===== config.mk =====
export PLATFORM = ihp-sg13g2
export DESIGN_NAME = sr_flop_bank_flat
export DESIGN_NICKNAME = d
export VERILOG_FILES = /design/src/rtl/sr_flop_bank_if.sv /design/src/rtl/sr_flop_bank.sv /design/src/flat_wrapper.sv
export SDC_FILE = /design/constraint.sdc
export NUM_CORES = 1
export LEC_CHECK = 0
export CELL_PAD_IN_SITES_DETAIL_PLACEMENT = 0
export CELL_PAD_IN_SITES_GLOBAL_PLACEMENT = 2
export CORE_MARGIN = 25
export CORE_UTILIZATION = 43
export CTS_BUF_LIST = sg13g2_buf_4
export CTS_CLUSTER_SIZE = 6
export DETAILED_ROUTE_END_ITERATION = 10
export DONT_BUFFER_PORTS = 1
export GPL_ROUTABILITY_DRIVEN = 0
export PLACE_DENSITY_LB_ADDON = 0.1
export REMOVE_ABC_BUFFERS = 1
export SYNTH_ARGS = -nofsm -noshare
export SYNTH_HDL_FRONTEND = slang
export SYNTH_SLANG_ARGS = --single-unit

===== constraint.sdc =====
create_clock -name clk -period 1.6 [get_ports clk]
set_input_delay 0.08 -clock clk [delete_from_list [all_inputs] [get_ports clk]]
set_output_delay 0.08 -clock clk [all_outputs]
set_load 0.03 [all_outputs]

===== src/rtl/sr_flop_bank_if.sv =====
// Control/status bundle for sr_flop_bank: set/reset requests, enable and
// conflict clear towards the bank; channel state, edge pulses and conflict
// status back from it.
interface sr_flop_bank_if #(
   parameter int N     = 4,
   parameter int CNT_W = 8
);
   logic             en;
   logic [N-1:0]     s;
   logic [N-1:0]     r;
   logic             clr_conflict;
   logic [N-1:0]     q;
   logic [N-1:0]     q_rise;
   logic [N-1:0]     q_fall;
   logic [N-1:0]     conflict;
   logic [CNT_W-1:0] conflict_cnt;

   modport master (
      output en, s, r, clr_conflict,
      input  q, q_rise, q_fall, conflict, conflict_cnt
   );

   modport slave (
      input  en, s, r, clr_conflict,
      output q, q_rise, q_fall, conflict, conflict_cnt
   );
endinterface


===== src/rtl/sr_flop_bank.sv =====
// Bank of N edge-triggered set/reset flops with a compile-time policy for
// simultaneous set and reset, registered rise/fall pulses per channel,
// sticky per-channel conflict flags and a saturating conflict-cycle counter.
module sr_flop_bank #(
   parameter int N       = 4,
   parameter int MODE    = 0,
   parameter int RESET_Q = 0,
   parameter int CNT_W   = 8
) (
   input logic           clk,
   input logic           reset,
   sr_flop_bank_if.slave io_bus
);

   localparam logic [N-1:0] Q_INIT = (RESET_Q != 0) ? {N{1'b1}} : {N{1'b0}};

   logic [N-1:0]     r_q;
   logic [N-1:0]     r_s_prev;
   logic [N-1:0]     r_r_prev;
   logic [N-1:0]     r_rise;
   logic [N-1:0]     r_fall;
   logic [N-1:0]     r_conf;
   logic [CNT_W-1:0] r_cnt;

   logic [N-1:0]     w_q_nxt;
   logic [N-1:0]     w_both;
   logic [N-1:0]     w_conf_nxt;
   logic             w_any;
   logic [CNT_W-1:0] w_cnt_nxt;

   // Next value of one channel; MODE only matters when s and r are both high.
   // Last-wins looks at the previous enabled sample to decide which request
   // arrived later; if both rose together or both were already high, hold.
   function automatic logic f_resolve(input logic q, input logic s, input logic r,
                                      input logic sp, input logic rp);
      logic nq;
      nq = q;
      if (s && !r) begin
         nq = 1'b1;
      end else if (!s && r) begin
         nq = 1'b0;
      end else if (s && r) begin
         case (MODE)
            1: nq = 1'b1;
            2: nq = 1'b0;
            3: nq = ~q;
            4: begin
               if (sp && !rp) begin
                  nq = 1'b0;
               end else if (!sp && rp) begin
                  nq = 1'b1;
               end
            end
            default: nq = q;
         endcase
      end
      return nq;
   endfunction

   // Counter increment that sticks at all-ones instead of wrapping.
   function automatic logic [CNT_W-1:0] f_sat_inc(input logic [CNT_W-1:0] c);
      return (&c) ? c : c + CNT_W'(1);
   endfunction

   // Per-channel next state, conflict detection and next conflict status.
   always_comb begin
      w_q_nxt = r_q;
      for (int i = 0; i < N; i++) begin
         w_q_nxt[i] = f_resolve(r_q[i], io_bus.s[i], io_bus.r[i], r_s_prev[i], r_r_prev[i]);
      end
      w_both = io_bus.en ? (io_bus.s & io_bus.r) : '0;
      w_any  = |w_both;
      // A fresh conflict in the clearing cycle survives the clear.
      w_conf_nxt = (io_bus.clr_conflict ? '0 : r_conf) | w_both;
      w_cnt_nxt  = r_cnt;
      if (io_bus.clr_conflict) begin
         w_cnt_nxt = w_any ? CNT_W'(1) : '0;
      end else if (w_any) begin
         w_cnt_nxt = f_sat_inc(r_cnt);
      end
   end

   // Channel state, request history and edge pulses; pulses drop when disabled.
   always_ff @(posedge clk or posedge reset) begin
      if (reset) begin
         r_q      <= Q_INIT;
         r_s_prev <= '0;
         r_r_prev <= '0;
         r_rise   <= '0;
         r_fall   <= '0;
      end else if (io_bus.en) begin
         r_q      <= w_q_nxt;
         r_s_prev <= io_bus.s;
         r_r_prev <= io_bus.r;
         r_rise   <= w_q_nxt & ~r_q;
         r_fall   <= ~w_q_nxt & r_q;
      end else begin
         r_rise   <= '0;
         r_fall   <= '0;
      end
   end

   // Sticky conflict flags; the clear works whether or not the bank is enabled.
   always_ff @(posedge clk or posedge reset) begin
      if (reset) begin
         r_conf <= '0;
      end else begin
         r_conf <= w_conf_nxt;
      end
   end

   // Saturating count of enabled cycles that carried at least one conflict.
   always_ff @(posedge clk or posedge reset) begin
      if (reset) begin
         r_cnt <= '0;
      end else begin
         r_cnt <= w_cnt_nxt;
      end
   end

   assign io_bus.q            = r_q;
   assign io_bus.q_rise       = r_rise;
   assign io_bus.q_fall       = r_fall;
   assign io_bus.conflict     = r_conf;
   assign io_bus.conflict_cnt = r_cnt;

endmodule


===== src/flat_wrapper.sv =====
// flat-port wrapper written by rule: the top's interface ports become plain ports
module sr_flop_bank_flat 
#(
   parameter int N       = 4,
   parameter int MODE    = 0,
   parameter int RESET_Q = 0,
   parameter int CNT_W   = 8
)
  (clk, reset, io_bus_en, io_bus_s, io_bus_r, io_bus_clr_conflict, io_bus_q, io_bus_q_rise, io_bus_q_fall, io_bus_conflict, io_bus_conflict_cnt);
  sr_flop_bank_if #(.N(N), .CNT_W(CNT_W)) io_bus_i ();
  input logic clk;
  input logic reset;
  input wire logic [$bits(io_bus_i.en)-1:0] io_bus_en;
  input wire logic [$bits(io_bus_i.s)-1:0] io_bus_s;
  input wire logic [$bits(io_bus_i.r)-1:0] io_bus_r;
  input wire logic [$bits(io_bus_i.clr_conflict)-1:0] io_bus_clr_conflict;
  output wire logic [$bits(io_bus_i.q)-1:0] io_bus_q;
  output wire logic [$bits(io_bus_i.q_rise)-1:0] io_bus_q_rise;
  output wire logic [$bits(io_bus_i.q_fall)-1:0] io_bus_q_fall;
  output wire logic [$bits(io_bus_i.conflict)-1:0] io_bus_conflict;
  output wire logic [$bits(io_bus_i.conflict_cnt)-1:0] io_bus_conflict_cnt;
  assign io_bus_i.en = io_bus_en;
  assign io_bus_i.s = io_bus_s;
  assign io_bus_i.r = io_bus_r;
  assign io_bus_i.clr_conflict = io_bus_clr_conflict;
  assign io_bus_q = io_bus_i.q;
  assign io_bus_q_rise = io_bus_i.q_rise;
  assign io_bus_q_fall = io_bus_i.q_fall;
  assign io_bus_conflict = io_bus_i.conflict;
  assign io_bus_conflict_cnt = io_bus_i.conflict_cnt;
  sr_flop_bank #(.N(N), .MODE(MODE), .RESET_Q(RESET_Q), .CNT_W(CNT_W)) u_core (.clk(clk), .reset(reset), .io_bus(io_bus_i));
endmodule

### Yosys cells after proc, flatten, opt, wreduce, memory -nomap -nowiden

Index checks and enable logic that the tools add are counted.

| word-level totals | value |
|---|---|
| bits in registers | 24 |
| bits of input ports | 12 |
| output and inout port bits | 24 |
| logic and storage cells | 49 |

| operators by class | value |
|---|---|
| add/subtract/negate cells | 1 |
| eq/ne operators | 1 |
| mux-type cells | 16 |
| bitwise logic cells | 6 |
| reduce and logical (&&, ||, !) cells | 20 |

Operators by type and width:

| cell | count |
|---|---|
| two-way mux 8 bit | 3 |
| two-way mux 4 bit | 4 |
| AND 4 bit | 3 |
| two-way mux 1 bit | 9 |
| adder 8 x 1 -> 8 bit, second input constant | 1 |
| logical AND 1 bit | 8 |
| zero test 1 bit | 8 |
| inverter 4 bit | 2 |
| AND reduction 8 bit | 1 |
| bitwise OR 4 bit | 1 |
| OR reduction 4 bit | 1 |
| inequality test 2 bit, second input constant | 1 |
| AND reduction 2 bit | 1 |
| nonzero test 2 bit | 1 |

### Depth between registers and ports, before layout

Gate-level depths: netlist of the first run.

| depth | value |
|---|---|
| depth in word-level cells | 7 |
| mapped depth | 4 |
| gate-level depth less buffers | 4 |

### Least setup slack after synthesis of the first run

Ideal clock, no wire load.

| timing | value |
|---|---|
| path kind | flip-flop to flip-flop |
| start | register u_core.r_cnt[1] (netlist: u_core.io_bus.conflict_cnt[1]) |
| end | register u_core.r_cnt[4] (netlist: u_core.io_bus.conflict_cnt[4]) |
| library setup time | 0.122 ns |
| arrival | 0.870 ns |
| required time | 1.478 ns |
| slack | 0.608 ns |
| stages on the path, launching flop included | 5 |
| buffers on the path | 0 |
| clock period less this slack | 0.992 ns |
| cell sequence | dfrbpq_1 -> and4_1 -> nor2b_1 -> and2_1 -> mux2_1 |

| between the ends | value |
|---|---|
| word-level cells in the longest chain between the ends | 4 |
| elaborated cells on any way between the ends | 7 |
| classes of those cells | add/sub (1); eq/ne (1); mux (3); reduce/logical (2) |

Ends and longest elaborated chain:

| element | RTL line | RTL |
|---|---|---|
| from (decl) | sr_flop_bank.sv:23 | `logic [CNT_W-1:0] r_cnt;` |
| from (signal assigned) | sr_flop_bank.sv:117 | `r_cnt <= w_cnt_nxt;` |
| adder 8 x 1 -> 8 bit | sr_flop_bank.sv:62 | `return (&c) ? c : c + CNT_W'(1);` |
| two-way mux 8 bit | sr_flop_bank.sv:62 |  |
| two-way mux 8 bit | sr_flop_bank.sv:78 | `end else if (w_any) begin` |
| two-way mux 8 bit | sr_flop_bank.sv:76 | `if (io_bus.clr_conflict) begin` |

Parallel ways exist; a longest one is shown, timed or not. The select of a mux whose other input is x is not followed.
A chain may end at the register's enable or synchronous reset.

### Final worst setup path of the first run

Same ends and word-level chain as after synthesis.

==> flow_summary.json, run 1 <==
{
  "cp_data_required_time_ns": 1.68,
  "htreeDepth": 2,
  "cts_buffers": 5,
  "drtIter0Drc": 29,
  "rsz0062_at_grt": "false",
  "antenna_cells": 0,
  "utilization": 0.5061,
  "cts_root_buffer": "buf_4",
  "fill_cells": 249,
  "clock_path_buffers": 2,
  "wl_metal2_um": 2184,
  "powerDensity_mw_per_mm2": 554.6,
  "rr_startpoint": "u_core.io_bus.conflict_cnt[1]",
  "seqCellArea_mm2": 0.001176,
  "antenna_found_initial": 0,
  "syn_area_per_cell_um2": 18.08,
  "min_period_ns": 1.131,
  "core-area_mm2": 0.004287,
  "area_delta_synth_final_pct": 11.15,
  "synth_common_cells": "dfrbpq_1 (24), inv_1 (13), a21oi_1 (12), nand2_1 (8), nor3_1 (8)",
  "crit_start": "u_core.io_bus.conflict_cnt[1]",
  "ys.flop_type": "dfrbpq_1",
  "route.metal3.wl_um": 1584,
  "synthesis.area_mm2": 0.001952,
  "postCtsSetupBuffers": 0,
  "hpwl_um": 2890,
  "end_kind": "flip-flop",
  "outcome": "completed",
  "dp.cells": 110,
  "cts_num_sinks": 24,
  "worstSetupPathType": "flip-flop to flip-flop",
  "syn_inst": 108,
  "finalClockSkew_ns": 0.003000,
  "die_w_um": 117.4,
  "nets": 137,
  "drv_fanout": 0,
  "drt-total-wl_um": 3768,
  "rows": 17,
  "tap_cells": 0,
  "grt_max_degree": 14,
  "max-slew-margin-rel": 0.9054,
  "firstDrtPassIters": 4,
  "netlist.area_leader.share": 0.6023,
  "synthDistinctLibCells": 20,
  "max_clock_freq_mhz": 883.9,
  "tns_ns": 0,
  "wl_per_cell_um": 30.63,
  "hold_class": "primary input to flip-flop",
  "yosysMostFrequentCell": "dfrbpq_1",
  "finalNonFillerCells": 123,
  "num_vias": 774,
  "worstHoldStart": "io_bus_en",
  "drv_cap": 0,
  "yosysSeqAreaShare": 0.6023,
  "grt_pass1_wl_um": 5803,
  "top_layer_used": "Metal3",
  "cp-start-kind": "flip-flop",
  "vias_per_cell": 6.293,
  "maxSlewViolCount": 0,
  "gr-usage-all-layers": 0.03990,
  "portBuffers": 0,
  "path_clk_slew_ns": 0.05,
  "leakage_nw": 142.0,
  "tightest_slew_ns": 0.2371,
  "die-area_mm2": 0.01378,
  "post_cts_resized": 0,
  "clk_latency_ns": 0.19,
  "yosysTopAreaCell": "dfrbpq_1",
  "timing.final.crit_share": 0.7071,
  "grt_pass1_vias": 815,
  "route.metal4.wl_um": 0,
  "cp.arrival_ns": 1.21,
  "setup_viol": 0,
  "crit_path_max_fanout": 6,
  "multiInputGateArea_um2": 691.3,
  "ir_drop_v": 0.006364,
  "holdBufCountCts": 8,
  "synth_seq_cells": 24,
  "final_hold_viol_count": 0,
  "initial_core_util": 0.4554,
  "yosys_warnings": 1,
  "route.detailed.drc": 0,
  "io_pins": 36,
  "postRouteAntennaNets": 0,
  "grt_overflow": 0,
  "synth_area_leaders": "dfrbpq_1 (60%), a21oi_1 (5.6%), mux2_1 (3.7%)",
  "cts_tree": "built",
  "drive_above_1_share": 0.05691,
  "die_h_um": 117.4
}
[per-stage QoR]
step,hold WS [ns],worst slack [ns],area [um^2],power (mW)
after floorplan,0.1327,0.6082,1938,0.9395
after global placement,0.1445,0.5344,1967,0.9575
after detailed placement,0.1408,0.4882,1967,0.9597
after CTS,0.008123,0.4601,2170,1.212
after global routing,0.009706,0.3955,2170,1.242
final,0.01086,0.4686,2170,1.203
[cells by family after synthesis]
group | count (synthesis) | synth area share
AO/OA/AOI/OAI | 20 | 0.1003
buffers and inverters | 15 | 0.04368
flip-flops | 24 | 0.6023
multiplexers | 5 | 0.04740
AND/OR/NAND/NOR | 44 | 0.2063
[power by group]
| part | switching (mW) | total (mW) | internal (mW) |
|---|---|---|---|
| registers | 0.0495 | 0.897 | 0.848 |
| clock network | 0.126 | 0.242 | 0.115 |
| logic | 0.0333 | 0.0649 | 0.0316 |
| total | 0.209 | 1.20 | 0.994 |
[cell usage in the layout, fill, tap and decap left out, drive strengths merged]
cell / instances
a21oi: 13
a221oi: 1
a22oi: 2
and2: 3
and3: 1
and4: 3
buf: 9
dfrbpq: 24
dlygate4sd3: 8
inv: 13
mux2: 5
nand2: 8
nand2b: 6
nand3: 4
nand4: 2
nor2: 3
nor2b: 6
nor3: 8
o21ai: 4
[layout make-up]
type / count / area share
flip-flops and latches: 24 / 0.5418
multi-input cells: 69 / 0.3186
repair buffers: 12 / 0.07358
clock buffers: 5 / 0.03344
inverters: 13 / 0.03261
[routing by layer]
layer   track usage  up-vias
Metal5            0        -
Metal4            0        0
Metal3      0.05882        0
Metal2       0.1064      353
Metal1            -      421
[state kept, by name (all words and copies together) (netlist names)]
signal                      flops
u_core.io_bus.conflict_cnt      8
u_core.io_bus.conflict          4
u_core.io_bus.q                 4
u_core.io_bus.q_fall            4
u_core.io_bus.q_rise            4
[critical path: stages (launching register included)]
cell and delay (ns):
dfrbpq_1 0.33, and4_1 0.27, nor2b_1 0.13, and2_1 0.12, mux2_1 0.17
[path summary, 6_finish.rpt]
path / endpoint / slack (ns) / cells after the start
setup / recovery: u_core.io_bus.conflict_cnt[4] / 0.47 / 4
hold / removal: u_core.io_bus.q_fall[1] / 0.01 / 2
setup reg to reg: u_core.io_bus.conflict_cnt[4] / 0.47 / 4
hold reg to reg: u_core.io_bus.conflict[2] / 0.40 / 2
max in group asynchronous: u_core.io_bus.q_rise[1] / 1.04 / 3
min in group asynchronous: u_core.io_bus.conflict[0] / 0.14 / 1
Power figures use the tool's default switching activity.
==> run 2: changes to the inputs <==
--- a/config.mk
+++ b/config.mk
@@ -7,8 +7,9 @@
 export LEC_CHECK = 0
 export CELL_PAD_IN_SITES_DETAIL_PLACEMENT = 0
 export CELL_PAD_IN_SITES_GLOBAL_PLACEMENT = 2
+export CORE_ASPECT_RATIO = 1.2
 export CORE_MARGIN = 25
-export CORE_UTILIZATION = 43
+export CORE_UTILIZATION = 40
 export CTS_BUF_LIST = sg13g2_buf_4
 export CTS_CLUSTER_SIZE = 6
 export DETAILED_ROUTE_END_ITERATION = 10
==> constraint.sdc (replaced) <==
create_clock -name clk -period 1.1 [get_ports clk]
set_input_delay 0.055 -clock clk [delete_from_list [all_inputs] [get_ports clk]]
set_output_delay 0.055 -clock clk [all_outputs]
set_load 0.03 [all_outputs]
==> run 2 against run 1 <==
- combinational power rose by 110%
- clock skew fell by 0.0012 ns
- utilization rose by 2.6 points
- power rose by 47%
- clock-buffer cell count did not move
- clock power rose by 43%
- critical endpoint is now u_core.io_bus.q_fall[1]
- largest power group unchanged
- highest routed layer is now Metal4
==> flow_summary.json, run 2 (synthesis gave the netlist of run 1 again) <==
{
  "crit_path_max_fanout": 7,
  "cp_data_required_time_ns": 1.17,
  "worstSetupPathType": "primary input to flip-flop",
  "final_common_cell": "dfrbpq_1",
  "tns_ns": 0,
  "drive_above_1_share": 0.05634,
  "drt-total-wl_um": 4348,
  "finalNonFillerCells": 142,
  "nets": 156,
  "clk_latency_ns": 0.19,
  "cts_num_sinks": 24,
  "antenna_cells": 0,
  "rows": 19,
  "grt_pass1_wl_um": 6681,
  "die_w_um": 113.8,
  "grt_overflow": 0,
  "dp.cells": 119,
  "critPathMaxStageDelay_ns": 0.45,
  "mostFrequentLayoutCells": "dfrbpq_1 (24), dlygate4sd3_1 (18), inv_1 (13), buf_1 (13), a21oi_1 (12)",
  "crit_top_cell": "dlygate4sd3_1",
  "cts_buffers": 5,
  "max_clock_freq_mhz": 955.8,
  "postCtsSetupBuffers": 0,
  "num_vias": 873,
  "io_pins": 36,
  "min_period_ns": 1.046,
  "antenna_found_initial": 0,
  "drtIter0Drc": 44,
  "hpwl_um": 3128,
  "route.detailed.drc": 0,
  "final_hold_viol_count": 0,
  "max-slew-margin-rel": 0.9107,
  "finalClockSkew_ns": 0.001786,
  "leakage_nw": 144.0,
  "path_clk_slew_ns": 0.04,
  "cp.arrival_ns": 1.12,
  "crit_start": "io_bus_en",
  "cp-start-kind": "primary input",
  "worstHoldStart": "io_bus_r[0]",
  "wl_per_cell_um": 30.62,
  "area_delta_synth_final_pct": 23.05,
  "rsz0062_at_grt": "false",
  "core-area_mm2": 0.004516,
  "tap_cells": 0,
  "initial_core_util": 0.4323,
  "cts_tree": "built",
  "crit_chain": "dlygate4sd3_1 -> nand2_2 -> nor3_1 -> dlygate4sd3_1",
  "postRouteAntennaNets": 0,
  "hold_class": "primary input to flip-flop",
  "die-area_mm2": 0.01440,
  "htreeDepth": 2,
  "outcome": "completed",
  "powerDensity_mw_per_mm2": 738.8,
  "rr_startpoint": "u_core.io_bus.q[1]",
  "firstDrtPassIters": 4,
  "die_h_um": 126.5,
  "vias_per_cell": 6.148,
  "tightest_slew_ns": 0.2238,
  "maxSlewViolCount": 0,
  "drv_cap": 0,
  "cts_root_buffer": "buf_4",
  "portBuffers": 0,
  "setup_viol": 0,
  "post-place-ws_ns": 0.1857,
  "clock_path_buffers": 2,
  "timing.final.crit_share": 0.9512,
  "drv_fanout": 0,
  "largest_reg_flops": 8,
  "end_kind": "flip-flop",
  "ir_drop_v": 0.005756,
  "worst_slack_ns": 0.05371,
  "gr-usage-all-layers": 0.04471,
  "grt_pass1_vias": 921,
  "grt_max_degree": 13,
  "cp_slowest_cell": "dlygate4sd3_1"
}
==> run 2: cell types whose count changed in the layout (fill, tap and decap cells not counted) <==
cell,delta
buf_1,+9
dlygate4sd3_1,+10
nand2_2,+1
nand2_1,-1
==> run 2: timing repair <==
item / 4_1_cts / 5_1_grt
resized for setup: 0 / 1
endpoints found under the hold margin: 19 / 1
hold buffers: 16 / 2
endpoints found under the setup margin: 0 / 1
==> run 2: per-layer routing <==
| metal | up-vias | routed length (um) | GRT usage |
|---|---|---|---|
| Metal4 | 0 | 7 | 0 |
| Metal1 | 461 | - | - |
| Metal2 | 410 | 2476 | 0.1168 |
| Metal5 | - | 0 | 0 |
| Metal3 | 2 | 1863 | 0.06740 |
==> run 2: per-stage QoR <==
| step | utilization | instance area, um^2 | total power [mW] | hold WS (ns) |
|---|---|---|---|---|
| after floorplan | - | 1938 | 1.367 | 0.1077 |
| after global placement | 0.4500 | 2032 | 1.399 | 0.1175 |
| after global routing | 0.5319 | 2402 | 1.846 | 0.002398 |
| after detailed placement | 0.4500 | 2032 | 1.402 | 0.1167 |
| after CTS | 0.5239 | 2366 | 1.785 | 0.0002120 |
| final | 0.5319 | 2402 | 1.775 | 0.008093 |
==> run 2: final cells by class <==
type,instances,area [um^2]
Sequential cell,24,1176
Fill cell,263,2114
Inverter,13,70.76
Clock buffer,5,72.58
Multi-Input combinational cell,69,694.9
Timing Repair Buffer,31,388.3
==> run 2: power breakdown <==
group | switching, mW | internal, mW
clock | 0.178 | 0.168
combinational | 0.0703 | 0.0665
sequential | 0.0594 | 1.23
total | 0.308 | 1.47
==> run 2: path summary, 6_finish.rpt <==
check                      depth (start not counted)                   endpoint  slack, ns
min                                                2  u_core.io_bus.conflict[0]      0.008
max reg2reg                                        3    u_core.io_bus.q_fall[1]       0.06
min reg2reg                                        2  u_core.io_bus.conflict[0]       0.40
max                                                4    u_core.io_bus.q_fall[1]       0.05
max in group asynchronous                          2         u_core.io_bus.q[3]       0.80
min in group asynchronous                          2    u_core.io_bus.q_rise[1]       0.27
==> run 2: worst max-delay path, delay by kind of cell <==
family                 cells  cell delay [ns]
buffers and inverters      2             0.85
AND/OR/NAND/NOR            2             0.21
==> run 3: changes to the inputs <==
==> constraint.sdc (replaced) <==
create_clock -name clk -period 1.1 [get_ports clk]
set_input_delay 0.11 -clock clk [delete_from_list [all_inputs] [get_ports clk]]
set_output_delay 0.11 -clock clk [all_outputs]
set_load 0.03 [all_outputs]
==> run 3 against run 2 <==
- clock skew up 0.00094 ns
- power fell by 1.9%
- highest routed layer unchanged
- clock-buffer cell count unchanged
- sequential share of layout area grew 3.8 points
- setup slack gained 0.086 ns
- routed wire length fell by 11%
- non-clock buffer count decreased by 11
- first-iteration DRC count increased by 27%
- maximum frequency grew 9.0%
- critical path type is now flip-flop to flip-flop
- hold slack lost 0.0019 ns
- via count decreased by 10%
==> flow_summary.json, run 3 (synthesis gave the netlist of run 1 again) <==
{
  "outcome": "completed",
  "clk_latency_ns": 0.19,
  "tap_cells": 0,
  "nets": 145,
  "die-area_mm2": 0.01440,
  "route.metal3.wl_um": 1718,
  "worstHoldStart": "io_bus_clr_conflict",
  "grt_overflow": 0,
  "gr-usage-all-layers": 0.03891,
  "cts_num_sinks": 24,
  "r2r_cells": 3,
  "largest_reg_flops": 8,
  "drtIter0Drc": 56,
  "rsz0062_at_grt": "false",
  "grt_max_degree": 15,
  "area_delta_synth_final_pct": 14.22,
  "portBuffers": 0,
  "initial_core_util": 0.4323,
  "antenna_cells": 0,
  "cp-start-kind": "flip-flop",
  "core-area_mm2": 0.004516,
  "drv_cap": 0,
  "cp_data_required_time_ns": 1.17,
  "clock_path_buffers": 2,
  "die_h_um": 126.5,
  "cts_root_buffer": "buf_4",
  "route.metal4.wl_um": 5,
  "drv_fanout": 0,
  "max-slew-margin-rel": 0.9174,
  "tns_ns": 0,
  "antenna_found_initial": 0,
  "cp.arrival_ns": 1.03,
  "end_kind": "flip-flop",
  "mostFrequentLayoutCells": "dfrbpq_1 (24), inv_1 (13), a21oi_1 (12)",
  "final_common_cell": "dfrbpq_1",
  "route.detailed.drc": 0,
  "tightest_slew_ns": 0.2072,
  "worstSetupPathType": "flip-flop to flip-flop",
  "rr_startpoint": "u_core.io_bus.q[3]",
  "hold-path-endpoint": "u_core.io_bus.conflict[3]",
  "leakage_nw": 152.5,
  "final_hold_viol_count": 0,
  "reg2reg_to": "u_core.io_bus.q_rise[3]",
  "finalClockSkew_ns": 0.002725,
  "holdPathStages": 1,
  "r2r_slack_ns": 0.14,
  "cts_tree": "built",
  "utilization": 0.4938,
  "hpwl_um": 3013,
  "wl_per_cell_um": 29.37,
  "wl_metal2_um": 2124,
  "ir_drop_v": 0.005642,
  "postCtsSetupBuffers": 0,
  "num_vias": 783,
  "postRouteAntennaNets": 0,
  "htreeDepth": 2,
  "holdBufCountCts": 5,
  "max_clock_freq_mhz": 1042,
  "drive_above_1_share": 0.06107,
  "rows": 19,
  "post_cts_resized": 0,
  "powerDensity_mw_per_mm2": 780.8,
  "drt-total-wl_um": 3848,
  "firstDrtPassIters": 3,
  "timing.final.crit_share": 0.8727,
  "min_period_ns": 0.9599,
  "maxSlewViolCount": 0,
  "hold_class": "primary input to flip-flop",
  "grt_pass1_wl_um": 5695,
  "crit_path_max_fanout": 4,
  "die_w_um": 113.8,
  "setup_viol": 0,
  "cts_buffers": 5,
  "vias_per_cell": 5.977,
  "path_clk_slew_ns": 0.04,
  "io_pins": 36,
  "grt_pass1_vias": 786
}
run 3: cell count changes in the layout (fill, tap and decap cells not counted):
cell	delta
buf_2	+1
nand2_1	+1
buf_1	-2
nand2_2	-1
dlygate4sd3_1	-10
run 3: routing by layer:
metal | vias to the layer above | track usage | share of wire
Metal5 | - | 0 | 0
Metal1 | 434 | - | -
Metal3 | 2 | 0.06381 | 0.45
Metal4 | 0 | 0 | 0.0013
Metal2 | 347 | 0.09505 | 0.55
run 3: worst max-delay path, cell delays in order (launching register included):
cell and delay [ns]:
dfrbpq_1 0.27, inv_1 0.08, and4_1 0.14, dlygate4sd3_1 0.36
run 3: how the worst max path moves through the flow:
stage	from	endpoint	slack, ns
2_1_floorplan	u_core.io_bus.conflict_cnt[1]	u_core.io_bus.conflict_cnt[4]	0.11
6_report	u_core.io_bus.q[3]	u_core.io_bus.q_rise[3]	0.14
4_1_cts	u_core.io_bus.conflict_cnt[2]	u_core.io_bus.conflict_cnt[4]	0.20
3_3_place_gp	io_bus_r[2]	u_core.io_bus.conflict_cnt[2]	0.17
5_1_grt	u_core.io_bus.q[3]	u_core.io_bus.q_rise[3]	0.09
3_5_place_dp	io_bus_r[2]	u_core.io_bus.conflict_cnt[4]	0.20
run 3: area by class of cell:
class | count | area [um^2]
Sequential cell | 24 | 1176
Multi-Input combinational cell | 69 | 691.3
Clock buffer | 5 | 72.58
Timing Repair Buffer | 20 | 219.5
Inverter | 13 | 70.76
Fill cell | 266 | 2286
run 3: report_power, final:
group          internal [mW]  switching (mW)
combinational         0.0494          0.0588
clock                  0.167           0.173
sequential              1.23          0.0588
total                   1.45           0.291
run 3: stage by stage:
step | setup slack, ns | total power [mW] | instance area, um^2 | std cells | hold WS, ns
5_1_grt | 0.08580 | 1.811 | 2230 | 131 | 0.004521
6_report | 0.1401 | 1.741 | 2230 | 131 | 0.006162
4_1_cts | 0.1958 | 1.755 | 2181 | 128 | 0.0003194
3_5_place_dp | 0.2006 | 1.401 | 2027 | 118 | 0.1716
3_3_place_gp | 0.1749 | 1.399 | 2027 | 118 | 0.1713
2_1_floorplan | 0.1082 | 1.367 | 1938 | 106 | 0.1627
